### src/rtl/byte2pixel_rgb888_2lane.sv
// byte2pixel_rgb888_2lane
// Regroups a 2-lane (16-bit per clock) long-packet payload into 24-bit RGB888
// pixels with line_start/line_end markers. Non-RGB888 packets are consumed
// and discarded. Everything runs in the byte clock domain.
module byte2pixel_rgb888_2lane #(
  parameter logic [5:0] DT_RGB888 = 6'h24,
  parameter int         WC_W      = 16
) (
  input  logic            clk,
  input  logic            reset_n,
  input  logic            pkt_start,
  input  logic [5:0]      dt,
  input  logic [WC_W-1:0] wc,
  input  logic            payload_en,
  input  logic [15:0]     payload,
  output logic [23:0]     pixel_data,
  output logic            pixel_valid,
  output logic            line_start,
  output logic            line_end,
  output logic            err_wc,
  output logic            err_trunc
);

  typedef enum logic [1:0] {
    S_IDLE   = 2'd0,
    S_ACTIVE = 2'd1,
    S_DROP   = 2'd2
  } state_t;

  localparam logic [WC_W-1:0] WC_TWO   = WC_W'(2);
  localparam logic [WC_W-1:0] WC_THREE = WC_W'(3);

  state_t          state_q, state_d;
  logic [WC_W-1:0] remaining_q, remaining_d;
  logic [1:0]      phase_q, phase_d;
  logic [15:0]     hold_q, hold_d;
  logic            first_q, first_d;
  logic [23:0]     pixel_data_q, pixel_data_d;
  logic            pixel_valid_q, pixel_valid_d;
  logic            line_start_q, line_start_d;
  logic            line_end_q, line_end_d;
  logic            err_wc_q, err_wc_d;
  logic            err_trunc_q, err_trunc_d;

  logic            wc_ok;
  logic [WC_W-1:0] rem_after;
  logic            emit;

  // A valid RGB888 line must carry a whole, non-zero number of pixels.
  assign wc_ok = (wc != '0) && ((wc % WC_THREE) == '0);

  // A beat consumes two bytes, or only lane0 when one byte is left.
  assign rem_after = (remaining_q >= WC_TWO) ? (remaining_q - WC_TWO) : '0;

  // Next-state: header handling has priority over payload; gearbox in ACTIVE.
  always_comb begin
    state_d       = state_q;
    remaining_d   = remaining_q;
    phase_d       = phase_q;
    hold_d        = hold_q;
    first_d       = first_q;
    pixel_data_d  = pixel_data_q;
    pixel_valid_d = 1'b0;
    line_start_d  = 1'b0;
    line_end_d    = 1'b0;
    err_wc_d      = 1'b0;
    err_trunc_d   = 1'b0;
    emit          = 1'b0;

    if (pkt_start) begin
      remaining_d = wc;
      phase_d     = 2'd0;
      hold_d      = '0;
      first_d     = 1'b1;
      err_trunc_d = (state_q != S_IDLE) && (remaining_q != '0);
      if (dt == DT_RGB888) begin
        err_wc_d = !wc_ok;
        state_d  = wc_ok ? S_ACTIVE : ((wc == '0) ? S_IDLE : S_DROP);
      end else begin
        state_d  = (wc == '0) ? S_IDLE : S_DROP;
      end
    end else if (payload_en && (state_q != S_IDLE)) begin
      remaining_d = rem_after;
      if (rem_after == '0) begin
        state_d = S_IDLE;
      end
      if (state_q == S_ACTIVE) begin
        // Stream order per pixel is B,G,R; the hold register keeps the
        // bytes of a pixel that straddles two beats.
        case (phase_q)
          2'd0: begin
            hold_d  = payload;
            phase_d = 2'd1;
          end
          2'd1: begin
            pixel_data_d = {payload[7:0], hold_q[15:8], hold_q[7:0]};
            hold_d       = {8'h00, payload[15:8]};
            phase_d      = 2'd2;
            emit         = 1'b1;
          end
          default: begin
            pixel_data_d = {payload[15:8], payload[7:0], hold_q[7:0]};
            phase_d      = 2'd0;
            emit         = 1'b1;
          end
        endcase
        if (emit) begin
          pixel_valid_d = 1'b1;
          line_start_d  = first_q;
          first_d       = 1'b0;
          line_end_d    = (rem_after == '0);
        end
      end
    end
  end

  // State and registered outputs; asynchronous reset clears everything.
  always_ff @(posedge clk or negedge reset_n) begin
    if (!reset_n) begin
      state_q       <= S_IDLE;
      remaining_q   <= '0;
      phase_q       <= 2'd0;
      hold_q        <= '0;
      first_q       <= 1'b0;
      pixel_data_q  <= '0;
      pixel_valid_q <= 1'b0;
      line_start_q  <= 1'b0;
      line_end_q    <= 1'b0;
      err_wc_q      <= 1'b0;
      err_trunc_q   <= 1'b0;
    end else begin
      state_q       <= state_d;
      remaining_q   <= remaining_d;
      phase_q       <= phase_d;
      hold_q        <= hold_d;
      first_q       <= first_d;
      pixel_data_q  <= pixel_data_d;
      pixel_valid_q <= pixel_valid_d;
      line_start_q  <= line_start_d;
      line_end_q    <= line_end_d;
      err_wc_q      <= err_wc_d;
      err_trunc_q   <= err_trunc_d;
    end
  end

  assign pixel_data  = pixel_data_q;
  assign pixel_valid = pixel_valid_q;
  assign line_start  = line_start_q;
  assign line_end    = line_end_q;
  assign err_wc      = err_wc_q;
  assign err_trunc   = err_trunc_q;

endmodule

### config.mk
export PLATFORM = asap7
export DESIGN_NAME = byte2pixel_rgb888_2lane
export DESIGN_NICKNAME = d
export VERILOG_FILES = /design/src/rtl/byte2pixel_rgb888_2lane.sv
export SDC_FILE = /design/constraint.sdc
export NUM_CORES = 1
export LEC_CHECK = 0
export ABC_AREA = 1
export ABC_CLOCK_PERIOD_IN_PS = 1250
export BUFFER_PORTS_ARGS = -buffer_cell BUFx2_ASAP7_75t_R
export CORE_MARGIN = 1
export CORE_UTILIZATION = 59
export CORNER = WC
export CTS_CLUSTER_DIAMETER = 5
export DETAILED_ROUTE_END_ITERATION = 8
export PLACE_DENSITY = 0.89
export SLEW_MARGIN = 15
export SYNTH_ARGS = -nofsm -noshare
export SYNTH_HDL_FRONTEND = slang
export SYNTH_SLANG_ARGS = --single-unit
### constraint.sdc
# times in ps, capacitances in fF
create_clock -name clk -period 1250 [get_ports clk]
set_input_delay 250 -clock clk [delete_from_list [all_inputs] [get_ports clk]]
set_output_delay 250 -clock clk [all_outputs]
set_load 5 [all_outputs]
Word-level counts from Yosys, hierarchy flattened
Cells that the tools add are included.
{"block": "word_totals", "register_bits": 66, "input_bits": 42, "out_inout_bits": 29, "wordCells": 81}
{"block": "classes", "n_addsub": 1, "div": 1, "n_lt_le_gt_ge": 1, "n_eq_ne": 3, "muxes": 41, "bitwise": 2, "reduce_logical": 21}
{"operator": "16-bit two-way mux", "count": 6}
{"operator": "16-bit zero test", "count": 3}
{"operator": "24-bit one-hot mux with 2 select lines", "count": 1}
{"operator": "16-bit one-hot mux with 2 select lines", "count": 1}
{"operator": "16-bit nonzero test", "count": 2}
{"operator": "1-bit two-way mux", "count": 23}
{"operator": "2-bit two-way mux", "count": 9}
{"operator": "16-bit by 2-bit >= comparator with 1-bit output, second input constant", "count": 1}
{"operator": "16-bit by 2-bit remainder unit with 16-bit output, second input constant", "count": 1}
{"operator": "16-bit by 2-bit subtractor with 16-bit output, second input constant", "count": 1}
{"operator": "2-bit nonzero test", "count": 5}
{"operator": "6-bit == test, second input constant", "count": 1}
{"operator": "3-bit AND reduction", "count": 2}
{"operator": "2-bit by 1-bit == test with 1-bit output, second input constant", "count": 2}
{"operator": "2-bit one-hot mux with 2 select lines", "count": 1}
{"operator": "2-bit AND reduction", "count": 2}
{"operator": "4-bit AND reduction", "count": 1}
{"operator": "1-bit logical AND", "count": 3}
{"operator": "3-bit nonzero test", "count": 1}
{"operator": "2-bit zero test", "count": 1}
{"operator": "1-bit NOT", "count": 2}
{"operator": "1-bit zero test", "count": 1}

Longest topological paths before layout
Gate-level depths: netlist (run 1).
{"block": "logic_depth", "word_depth": 9, "ltp_mapped": 31, "mapped_depth_nobuf": 30}

Worst setup path before layout (run 1)
No wires, ideal clock.
{"block": "synth_path", "path_type": "in2reg", "start": "in wc[14]", "end": "reg err_wc_q (netlist: err_wc)", "setup_time_ps": 33.4, "arrival_time_ps": 1078.5, "required_time_ps": 1216.6, "setup_slack_ps": 138.1, "cell_stages": 29, "n_path_buf": 1, "path_cell_list": "BUFx6f INVx6 NOR2x1 OAI21x1 NOR2x1 OAI21x1 OAI21x1 INVx1 OAI21x1 NOR2x1 OAI21x1 NAND2x2 NOR2x2 AOI21x1 NOR2x1 INVx2 NAND2x2 NAND2x2 INVx3 OAI21x1 NAND2x2 NAND2x1 NAND2x2 NAND2x2 OAI21x1 AOI21x1 NOR2x1 NAND3x1 AND2x4"}
{"block": "synth_between", "elab_chain_len": 6, "word_cells_on_any_way": 7}
{"item": "from (decl)", "line": "13", "source": "input logic [WC_W-1:0] wc,"}
{"item": "16-bit by 2-bit remainder unit with 16-bit output", "line": "50", "source": "assign wc_ok = (wc != '0) && ((wc % WC_THREE) == '0);"}
{"item": "16-bit zero test", "line": "50"}
{"item": "1-bit logical AND *", "line": "50"}
{"item": "1-bit zero test *", "line": "77", "source": "err_wc_d = !wc_ok;"}
{"item": "1-bit two-way mux *", "line": "76", "source": "if (dt == DT_RGB888) begin"}
{"item": "1-bit two-way mux *", "line": "70", "source": "if (pkt_start) begin"}
{"item": "net err_wc_d", "line": "42", "source": "logic err_wc_q, err_wc_d;"}
{"item": "to (signal assigned)", "line": "141", "source": "err_wc_q <= err_wc_d;"}
{"item": "to (decl)", "line": "42"}
The timed path passes the listed nets; every way through them passes the cells marked *.
A chain may end at the register's enable or synchronous reset.

Final worst setup path (run 1)
{"block": "layout_path", "start": "in wc[15]", "end": "reg err_wc_q (netlist: err_wc)"}
Same word-level chain as after synthesis.

==> results of run 1 <==
## path summary, 6_finish.rpt
check,endpoint,slack (ps),cells past startpoint
setup reg to reg,pixel_data[17],679,5
setup / recovery,err_wc,142,27
hold reg to reg,line_start,94,2
max in group asynchronous,err_trunc,883,2
min in group asynchronous,state_q[1],193,1
hold / removal,line_start,94,2
## flip-flops by register name (all words and copies together), names as in the netlist
register,count
hold_q,16
err_trunc,1
err_wc,1
state_q,2
pixel_data,24
first_q,1
phase_q,2
remaining_q,16
line_start,1
pixel_valid,1
line_end,1
## cells by family (layout without fill, tap and decap cells)
kind of cell / Yosys count / count (layout)
other: 1 / 66
buffers and inverters: 151 / 194
AO/OA/AOI/OAI: 159 / 159
AND/OR/NAND/NOR: 167 / 167
XOR/XNOR: 11 / 11
flip-flops: 66 / 66
## worst min-delay path, stage by stage, from the launching register on
cell and delay [ps]:
DFFASRHQNx1_ASAP7_75t_R 80, INVx1_ASAP7_75t_R 17, AND3x1_ASAP7_75t_R 27
## where the power goes
part,switching [W],internal (W)
combinational,0.0000233,0.0000145
sequential,0.00000168,0.0000339
clock,0.0000164,0.0000238
total,0.0000413,0.0000721
## area by class of cell
class                      instances  area [um2]
tie                               66        2.89
clock buffer                      16        2.07
sequential                        66        25.0
timing repair buffer              72        5.26
inverter                         106        4.91
multi-input combinational        337        36.7
tap                               80        2.33
fill                             625        38.0
## per-layer routing
layer  share of wire  vias up  GRT usage  wire, um
M6                 0        0          0         0
M1                 -     1953          -         -
M4             0.095       61     0.0221       120
M5             0.046        0     0.0402        58
M3              0.53      351      0.207       671
M7                 0        -          0         0
M2              0.32     2715      0.201       407
## layout by cell type, fill, tap and decap left out, types with 2 or more instances in the layout
master,instances
OA211x2_ASAP7_75t_R,10
BUFx2_ASAP7_75t_R,72
AND5x1_ASAP7_75t_R,2
AND4x1_ASAP7_75t_R,2
AOI22x1_ASAP7_75t_R,2
AND3x1_ASAP7_75t_R,18
AND2x2_ASAP7_75t_R,26
AO22x1_ASAP7_75t_R,3
OAI21x1_ASAP7_75t_R,36
OR3x1_ASAP7_75t_R,2
XOR2x2_ASAP7_75t_R,10
AO221x1_ASAP7_75t_R,13
NAND3x1_ASAP7_75t_R,13
INVx2_ASAP7_75t_R,4
OR4x1_ASAP7_75t_R,3
OR5x1_ASAP7_75t_R,2
NAND2x2_ASAP7_75t_R,9
NOR2x1_ASAP7_75t_R,48
DFFASRHQNx1_ASAP7_75t_R,66
NAND2x1_ASAP7_75t_R,33
INVx1_ASAP7_75t_R,97
BUFx4_ASAP7_75t_R,9
AOI21x1_ASAP7_75t_R,27
INVx3_ASAP7_75t_R,3
AO32x1_ASAP7_75t_R,16
AO21x1_ASAP7_75t_R,46
OA21x2_ASAP7_75t_R,3
NOR3x1_ASAP7_75t_R,6
BUFx8_ASAP7_75t_R,5
TIEHIx1_ASAP7_75t_R,66
## per-stage QoR
stage,std cells,total power [W]
CTS,743,0.000114
finish,743,0.000114
floorplan,620,0.0000697
detailed placement,727,0.0000747
global placement,727,0.0000737
global route,743,0.000118
==> run_summary.xml, run 1 <==
<?xml version="1.0" encoding="UTF-8"?>
<metrics>
  <group name="status">
    <metric name="run_status" unit="">completed</metric>
  </group>
  <group name="synthesis">
    <metric name="synth_top_area_cell" unit="">DFFASRHQNx1_ASAP7_75t_R</metric>
    <metric name="sequential_area_share_after_synthesis" unit="">0.355</metric>
    <metric name="synth_comb_area_leader" unit="">compound AO/OA/AOI/OAI gates</metric>
    <metric name="largest_cells_by_area_after_synthesis" unit="">DFFASRHQNx1_ASAP7_75t_R 36%, INVx1_ASAP7_75t_R 6.0%, NOR2x1_ASAP7_75t_R 6.0%, OAI21x1_ASAP7_75t_R 6.0%, AO21x1_ASAP7_75t_R 5.7%</metric>
    <metric name="yosys_most_used_dff" unit="">DFFASRHQNx1_ASAP7_75t_R</metric>
    <metric name="synth.top_cell.area_share" unit="">0.355</metric>
    <metric name="yosys-top-cells-count" unit="">97 x INVx1_ASAP7_75t_R, 66 x DFFASRHQNx1_ASAP7_75t_R, 48 x NOR2x1_ASAP7_75t_R</metric>
    <metric name="synth_most_common_cell" unit="">INVx1_ASAP7_75t_R</metric>
    <metric name="async_reset_ff_frac" unit="">1.00</metric>
    <metric name="synthDistinctLibCells" unit="">42</metric>
    <metric name="yosys.area_share.adder" unit="">0</metric>
    <metric name="synth_compound_gate_area_share" unit="">0.254</metric>
    <metric name="mappedNetlistArea" unit="um2">70.4</metric>
    <metric name="synthesis.instances" unit="">555</metric>
    <metric name="synth.yosys.warnings" unit="">1</metric>
    <metric name="synth.ff_latch_count" unit="">66</metric>
    <metric name="synth-simple-area-share" unit="">0.242</metric>
    <metric name="synth_xor_xnor_area_share" unit="">0.0251</metric>
    <metric name="postSynthAreaPerCell" unit="um2">0.127</metric>
  </group>
  <group name="worst_setup_path">
    <metric name="critPathMaxStageDelay" unit="ps">59</metric>
    <metric name="critical_path.startpoint_type" unit="">input pin</metric>
    <metric name="critical_path_buf_inv_count" unit="">3</metric>
    <metric name="startpoint" unit="">wc[15]</metric>
    <metric name="critPathKind" unit="">in2reg</metric>
    <metric name="timing.critical_path.slowest_stage_cell" unit="">OR3x1_ASAP7_75t_R</metric>
    <metric name="critical-path-top-cell-by-count" unit="">OAI21x1_ASAP7_75t_R</metric>
    <metric name="timing.critical_path.max_delay_family" unit="">simple AND/OR/NAND/NOR gates</metric>
    <metric name="timing.critical_path.fanout_max" unit="">8</metric>
    <metric name="worst_setup_path_end_kind" unit="">register</metric>
    <metric name="worst_ep_arrival_time" unit="ps">1168</metric>
    <metric name="crit-reg2reg-launch" unit="">phase_q[1]</metric>
    <metric name="critical_path_required" unit="ps">1310</metric>
  </group>
  <group name="power">
    <metric name="pwr_per_cell_area" unit="mW/mm2">1440</metric>
    <metric name="static_leak" unit="nW">736</metric>
    <metric name="vdd.ir_drop.worst" unit="mV">0.793</metric>
  </group>
  <group name="clocking">
    <metric name="clock_tree.htree_level_count" unit="">3</metric>
    <metric name="max-clock-path-buffers" unit="">2</metric>
    <metric name="post_cts_resized" unit="">0</metric>
    <metric name="cts_inserted_buffers" unit="">9</metric>
    <metric name="clk-insertion-delay-late" unit="ps">91</metric>
    <metric name="cts_hold_buf" unit="">0</metric>
    <metric name="clkSlewWorstSetupHoldPaths" unit="ps">30</metric>
    <metric name="cts-root-buf" unit="">BUFx4_ASAP7_75t_R</metric>
    <metric name="numClockSinks" unit="">66</metric>
    <metric name="postCtsSetupRepairBufs" unit="">0</metric>
    <metric name="tritoncts" unit="">done</metric>
  </group>
  <group name="layout">
    <metric name="final_layout_size_suffix_gt1_frac" unit="">0.241</metric>
    <metric name="final_cell_area" unit="um2">79.2</metric>
    <metric name="flow.area_growth_from_synthesis" unit="%">12.5</metric>
    <metric name="final_util" unit="">0.675</metric>
    <metric name="antenna_cells" unit="">0</metric>
    <metric name="nets" unit="">700</metric>
  </group>
  <group name="floorplan">
    <metric name="count_of_standard_cell_rows" unit="">40</metric>
    <metric name="floorplan.core_area" unit="um2">117</metric>
    <metric name="die_w" unit="um">12.9</metric>
    <metric name="initial_core_util" unit="">0.601</metric>
    <metric name="die_h" unit="um">12.9</metric>
    <metric name="dieArea" unit="um2">167</metric>
    <metric name="io_pins" unit="">71</metric>
  </group>
  <group name="grt">
    <metric name="grtUsageTotal" unit="">0.0963</metric>
    <metric name="wire_length_of_the_first_global_routing_pass" unit="um">2130</metric>
    <metric name="grt_pass1_vias" unit="">4843</metric>
    <metric name="pin_count_of_the_biggest_net_entering_global_routing" unit="">46</metric>
    <metric name="gr-total-overflow" unit="">0</metric>
  </group>
  <group name="placement">
    <metric name="io_buffers" unit="">70</metric>
    <metric name="hpwlAfterDp" unit="um">977</metric>
    <metric name="place_congestion" unit="">0.574</metric>
    <metric name="post_dp_cell_area" unit="um2">77.1</metric>
    <metric name="dp_slack" unit="ps">50.1</metric>
  </group>
  <group name="timing">
    <metric name="final.hold.worst_slack" unit="ps">94.0</metric>
    <metric name="period_needed" unit="ps">1108</metric>
    <metric name="layout_worst_path_cycle_share" unit="">0.887</metric>
    <metric name="setup_viol" unit="">0</metric>
    <metric name="slew_of_the_pin_with_the_lowest_slew_margin" unit="ps">247</metric>
    <metric name="finalHoldViolCount" unit="">0</metric>
    <metric name="relSlewSlack" unit="">0.227</metric>
    <metric name="drv_slew" unit="">0</metric>
    <metric name="final_setup_skew" unit="ps">5.93</metric>
    <metric name="final_worst_setup_slack" unit="ps">142</metric>
    <metric name="unrepaired_setup_endpoints_after_global_routing" unit="">no</metric>
    <metric name="clock.fmax" unit="GHz">0.902</metric>
    <metric name="timing.setup.tns" unit="ps">0</metric>
  </group>
  <group name="detailed_routing">
    <metric name="detail_route.first_pass.iterations" unit="">4</metric>
    <metric name="ant_nets" unit="">0</metric>
    <metric name="drt-vias-per-instance" unit="">6.84</metric>
    <metric name="drt_wl_total" unit="um">1260</metric>
    <metric name="routed-via-count" unit="">5080</metric>
    <metric name="detail_route.iter0.violations" unit="">108</metric>
    <metric name="drc" unit="">0</metric>
    <metric name="detail_route.wl_per_cell" unit="um">1.69</metric>
  </group>
  <group name="flow_run">
    <metric name="timing.max_cap.violations" unit="">0</metric>
  </group>
  <group name="worst_hold_path">
    <metric name="timing.hold.worst.start" unit="">first_q</metric>
    <metric name="hold_path_class" unit="">reg2reg</metric>
  </group>
</metrics>
Power figures use the tool's default switching activity.
==> run 2, diff against run 1 <==
Settings changed: ABC_CLOCK_PERIOD_IN_PS 1250 to 1095.
Clock period 1250 ps to 1095 ps, I/O delays scaled along.
==> run 2 against run 1 <==
  * Cell count grew 3.8%
  * Sequential cell count is the same
  * Non-clock buffer count grew 28
  * Clock skew is essentially flat
  * Global-route usage shrank 0.097 points
  * Clock-buffer cell count shrank 3
  * Sequential power grew 14%
  * Critical path type unchanged
  * Largest power group is now combinational cells
  * Highest routed layer unchanged
==> run_summary.xml, run 2 (synthesis gave the netlist of run 1 again) <==
<?xml version="1.0" encoding="UTF-8"?>
<metrics>
  <group name="status">
    <metric name="run_status" unit="">completed</metric>
  </group>
  <group name="timing">
    <metric name="final.hold.worst_slack" unit="ps">91.3</metric>
    <metric name="unrepaired_setup_endpoints_after_global_routing" unit="">no</metric>
    <metric name="clock.fmax" unit="GHz">0.949</metric>
    <metric name="relSlewSlack" unit="">0.365</metric>
    <metric name="drv_slew" unit="">0</metric>
    <metric name="period_needed" unit="ps">1053</metric>
    <metric name="layout_worst_path_cycle_share" unit="">0.962</metric>
    <metric name="finalHoldViolCount" unit="">0</metric>
    <metric name="slew_of_the_pin_with_the_lowest_slew_margin" unit="ps">203</metric>
    <metric name="final_setup_skew" unit="ps">5.89</metric>
    <metric name="setup_viol" unit="">0</metric>
  </group>
  <group name="clocking">
    <metric name="max-clock-path-buffers" unit="">2</metric>
    <metric name="clkSlewWorstSetupHoldPaths" unit="ps">32</metric>
    <metric name="cts_inserted_buffers" unit="">9</metric>
    <metric name="numClockSinks" unit="">66</metric>
    <metric name="postCtsSetupRepairBufs" unit="">0</metric>
    <metric name="post_cts_resized" unit="">0</metric>
    <metric name="clock_tree.htree_level_count" unit="">3</metric>
    <metric name="tritoncts" unit="">done</metric>
    <metric name="clk-insertion-delay-late" unit="ps">90</metric>
    <metric name="cts_hold_buf" unit="">0</metric>
    <metric name="cts-root-buf" unit="">BUFx4_ASAP7_75t_R</metric>
  </group>
  <group name="layout">
    <metric name="final_cell_area" unit="um2">81.1</metric>
    <metric name="mostFrequentLayoutCells" unit="">97 x INVx1_ASAP7_75t_R, 97 x BUFx2_ASAP7_75t_R, 66 x DFFASRHQNx1_ASAP7_75t_R, 66 x TIEHIx1_ASAP7_75t_R, 48 x NOR2x1_ASAP7_75t_R</metric>
    <metric name="final_layout_size_suffix_gt1_frac" unit="">0.272</metric>
    <metric name="final_util" unit="">0.692</metric>
    <metric name="nets" unit="">728</metric>
    <metric name="flow.area_growth_from_synthesis" unit="%">15.1</metric>
    <metric name="flip_flop_count_of_the_largest_register_all_copies_and_words_added" unit="">24</metric>
    <metric name="antenna_cells" unit="">0</metric>
  </group>
  <group name="power">
    <metric name="power_switching_share" unit="">0.380</metric>
    <metric name="share_clk_of_total_power" unit="">0.319</metric>
    <metric name="pwr_per_cell_area" unit="mW/mm2">1590</metric>
    <metric name="power.share.combinational" unit="">0.364</metric>
    <metric name="vdd.ir_drop.worst" unit="mV">1.02</metric>
    <metric name="internal_power" unit="W">0.0000791</metric>
    <metric name="power" unit="W">0.000129</metric>
    <metric name="static_leak" unit="nW">763</metric>
    <metric name="p_seq_frac" unit="">0.316</metric>
    <metric name="p_switching" unit="W">0.0000489</metric>
  </group>
  <group name="grt">
    <metric name="grtUsageTotal" unit="">0.0953</metric>
    <metric name="gr-total-overflow" unit="">0</metric>
    <metric name="pin_count_of_the_biggest_net_entering_global_routing" unit="">46</metric>
    <metric name="grt_use_m2" unit="">0.202</metric>
    <metric name="grt.busiest_layer" unit="">M3</metric>
    <metric name="grt_pass1_vias" unit="">4862</metric>
    <metric name="global_route.usage.m4" unit="">0.0190</metric>
    <metric name="globalRoutem3Util" unit="">0.211</metric>
    <metric name="wire_length_of_the_first_global_routing_pass" unit="um">2120</metric>
  </group>
  <group name="placement">
    <metric name="place_congestion" unit="">0.579</metric>
    <metric name="io_buffers" unit="">70</metric>
    <metric name="hpwlAfterDp" unit="um">989</metric>
    <metric name="post_dp_cell_area" unit="um2">79.3</metric>
  </group>
  <group name="floorplan">
    <metric name="dieArea" unit="um2">167</metric>
    <metric name="initial_core_util" unit="">0.601</metric>
    <metric name="count_of_standard_cell_rows" unit="">40</metric>
    <metric name="die_h" unit="um">12.9</metric>
    <metric name="io_pins" unit="">71</metric>
    <metric name="floorplan.core_area" unit="um2">117</metric>
    <metric name="die_w" unit="um">12.9</metric>
  </group>
  <group name="worst_setup_path">
    <metric name="critical-path-top-cell-by-count" unit="">OAI21x1_ASAP7_75t_R</metric>
    <metric name="timing.critical_path.max_delay_family" unit="">simple AND/OR/NAND/NOR gates</metric>
    <metric name="critPathMaxStageDelay" unit="ps">62</metric>
    <metric name="timing.critical_path.fanout_max" unit="">6</metric>
    <metric name="path_depth" unit="">27</metric>
    <metric name="crit-reg2reg-launch" unit="">phase_q[1]</metric>
    <metric name="startpoint" unit="">wc[14]</metric>
    <metric name="timing.critical_path.slowest_stage_cell" unit="">OAI21x1_ASAP7_75t_R</metric>
    <metric name="critical_path.startpoint_type" unit="">input pin</metric>
    <metric name="worst_ep_arrival_time" unit="ps">1111</metric>
    <metric name="worst_r2r_path_depth" unit="">6</metric>
    <metric name="critPathKind" unit="">in2reg</metric>
    <metric name="critical_path_buf_inv_count" unit="">4</metric>
    <metric name="worst_setup_path_end_kind" unit="">register</metric>
    <metric name="critical_path_required" unit="ps">1153</metric>
  </group>
  <group name="detailed_routing">
    <metric name="detail_route.iter0.violations" unit="">136</metric>
    <metric name="detail_route.wl_per_cell" unit="um">1.64</metric>
    <metric name="routed-via-count" unit="">5118</metric>
    <metric name="drt-vias-per-instance" unit="">6.64</metric>
    <metric name="drc" unit="">0</metric>
    <metric name="detail_route.first_pass.iterations" unit="">4</metric>
    <metric name="drt_wl_total" unit="um">1270</metric>
    <metric name="ant_nets" unit="">0</metric>
  </group>
  <group name="flow_run">
    <metric name="timing.max_cap.violations" unit="">0</metric>
  </group>
  <group name="worst_hold_path">
    <metric name="timing.hold.worst.start" unit="">remaining_q[0]</metric>
    <metric name="timing.hold.worst_path_depth" unit="">1</metric>
    <metric name="hold_path_class" unit="">reg2reg</metric>
  </group>
</metrics>
## run 2: changes by cell type in the layout (fill, tap and decap cells not counted), sizes merged
cell / previous run / this run
BUF: 88 / 113
INV: 106 / 109
## run 2: layout make-up
cell class / count / area (um2)
multi-input cells: 337 / 36.7
fillers: 543 / 36.2
flip-flops and latches: 66 / 25.0
repair buffers: 100 / 7.41
inverters: 106 / 4.91
tie cells: 66 / 2.89
well taps: 80 / 2.33
clock buffers: 13 / 1.57
clock inverters: 3 / 0.233
## run 2: metal layers
metal	routed length, um	part of all wire	up-vias
M1	-	-	2009
M3	680	0.54	317
M5	49	0.039	0
M6	0	0	0
M2	412	0.33	2740
M7	0	0	-
M4	122	0.096	52
## run 2: final timing paths
path                             endpoint  slack [ps]
setup / recovery                   err_wc          42
hold / removal                  err_trunc          91
setup reg to reg                hold_q[4]         517
hold reg to reg                 err_trunc          91
max in group asynchronous       hold_q[9]         758
min in group asynchronous  pixel_data[17]         160
## run 2: metrics by stage
stage / worst slack (ps) / std cells / setup TNS, ps
CTS: 41.1 / 771 / 0
finish: 41.8 / 771 / 0
detailed placement: -50.7 / 755 / -124
global placement: -18.3 / 755 / -27.4
floorplan: 14.1 / 620 / 0
global route: 0.495 / 771 / 0
## run 2: power by group through the flow
stage / Combinational (W) / Clock (W) / Sequential (W)
2_1_floorplan: 0.0000381 / 0 / 0.0000414
3_3_place_gp: 0.0000456 / 0 / 0.0000416
3_5_place_dp: 0.0000467 / 0 / 0.0000417
4_1_cts: 0.0000469 / 0.0000411 / 0.0000407
5_1_grt: 0.0000494 / 0.0000428 / 0.0000408
6_report: 0.0000469 / 0.0000411 / 0.0000407
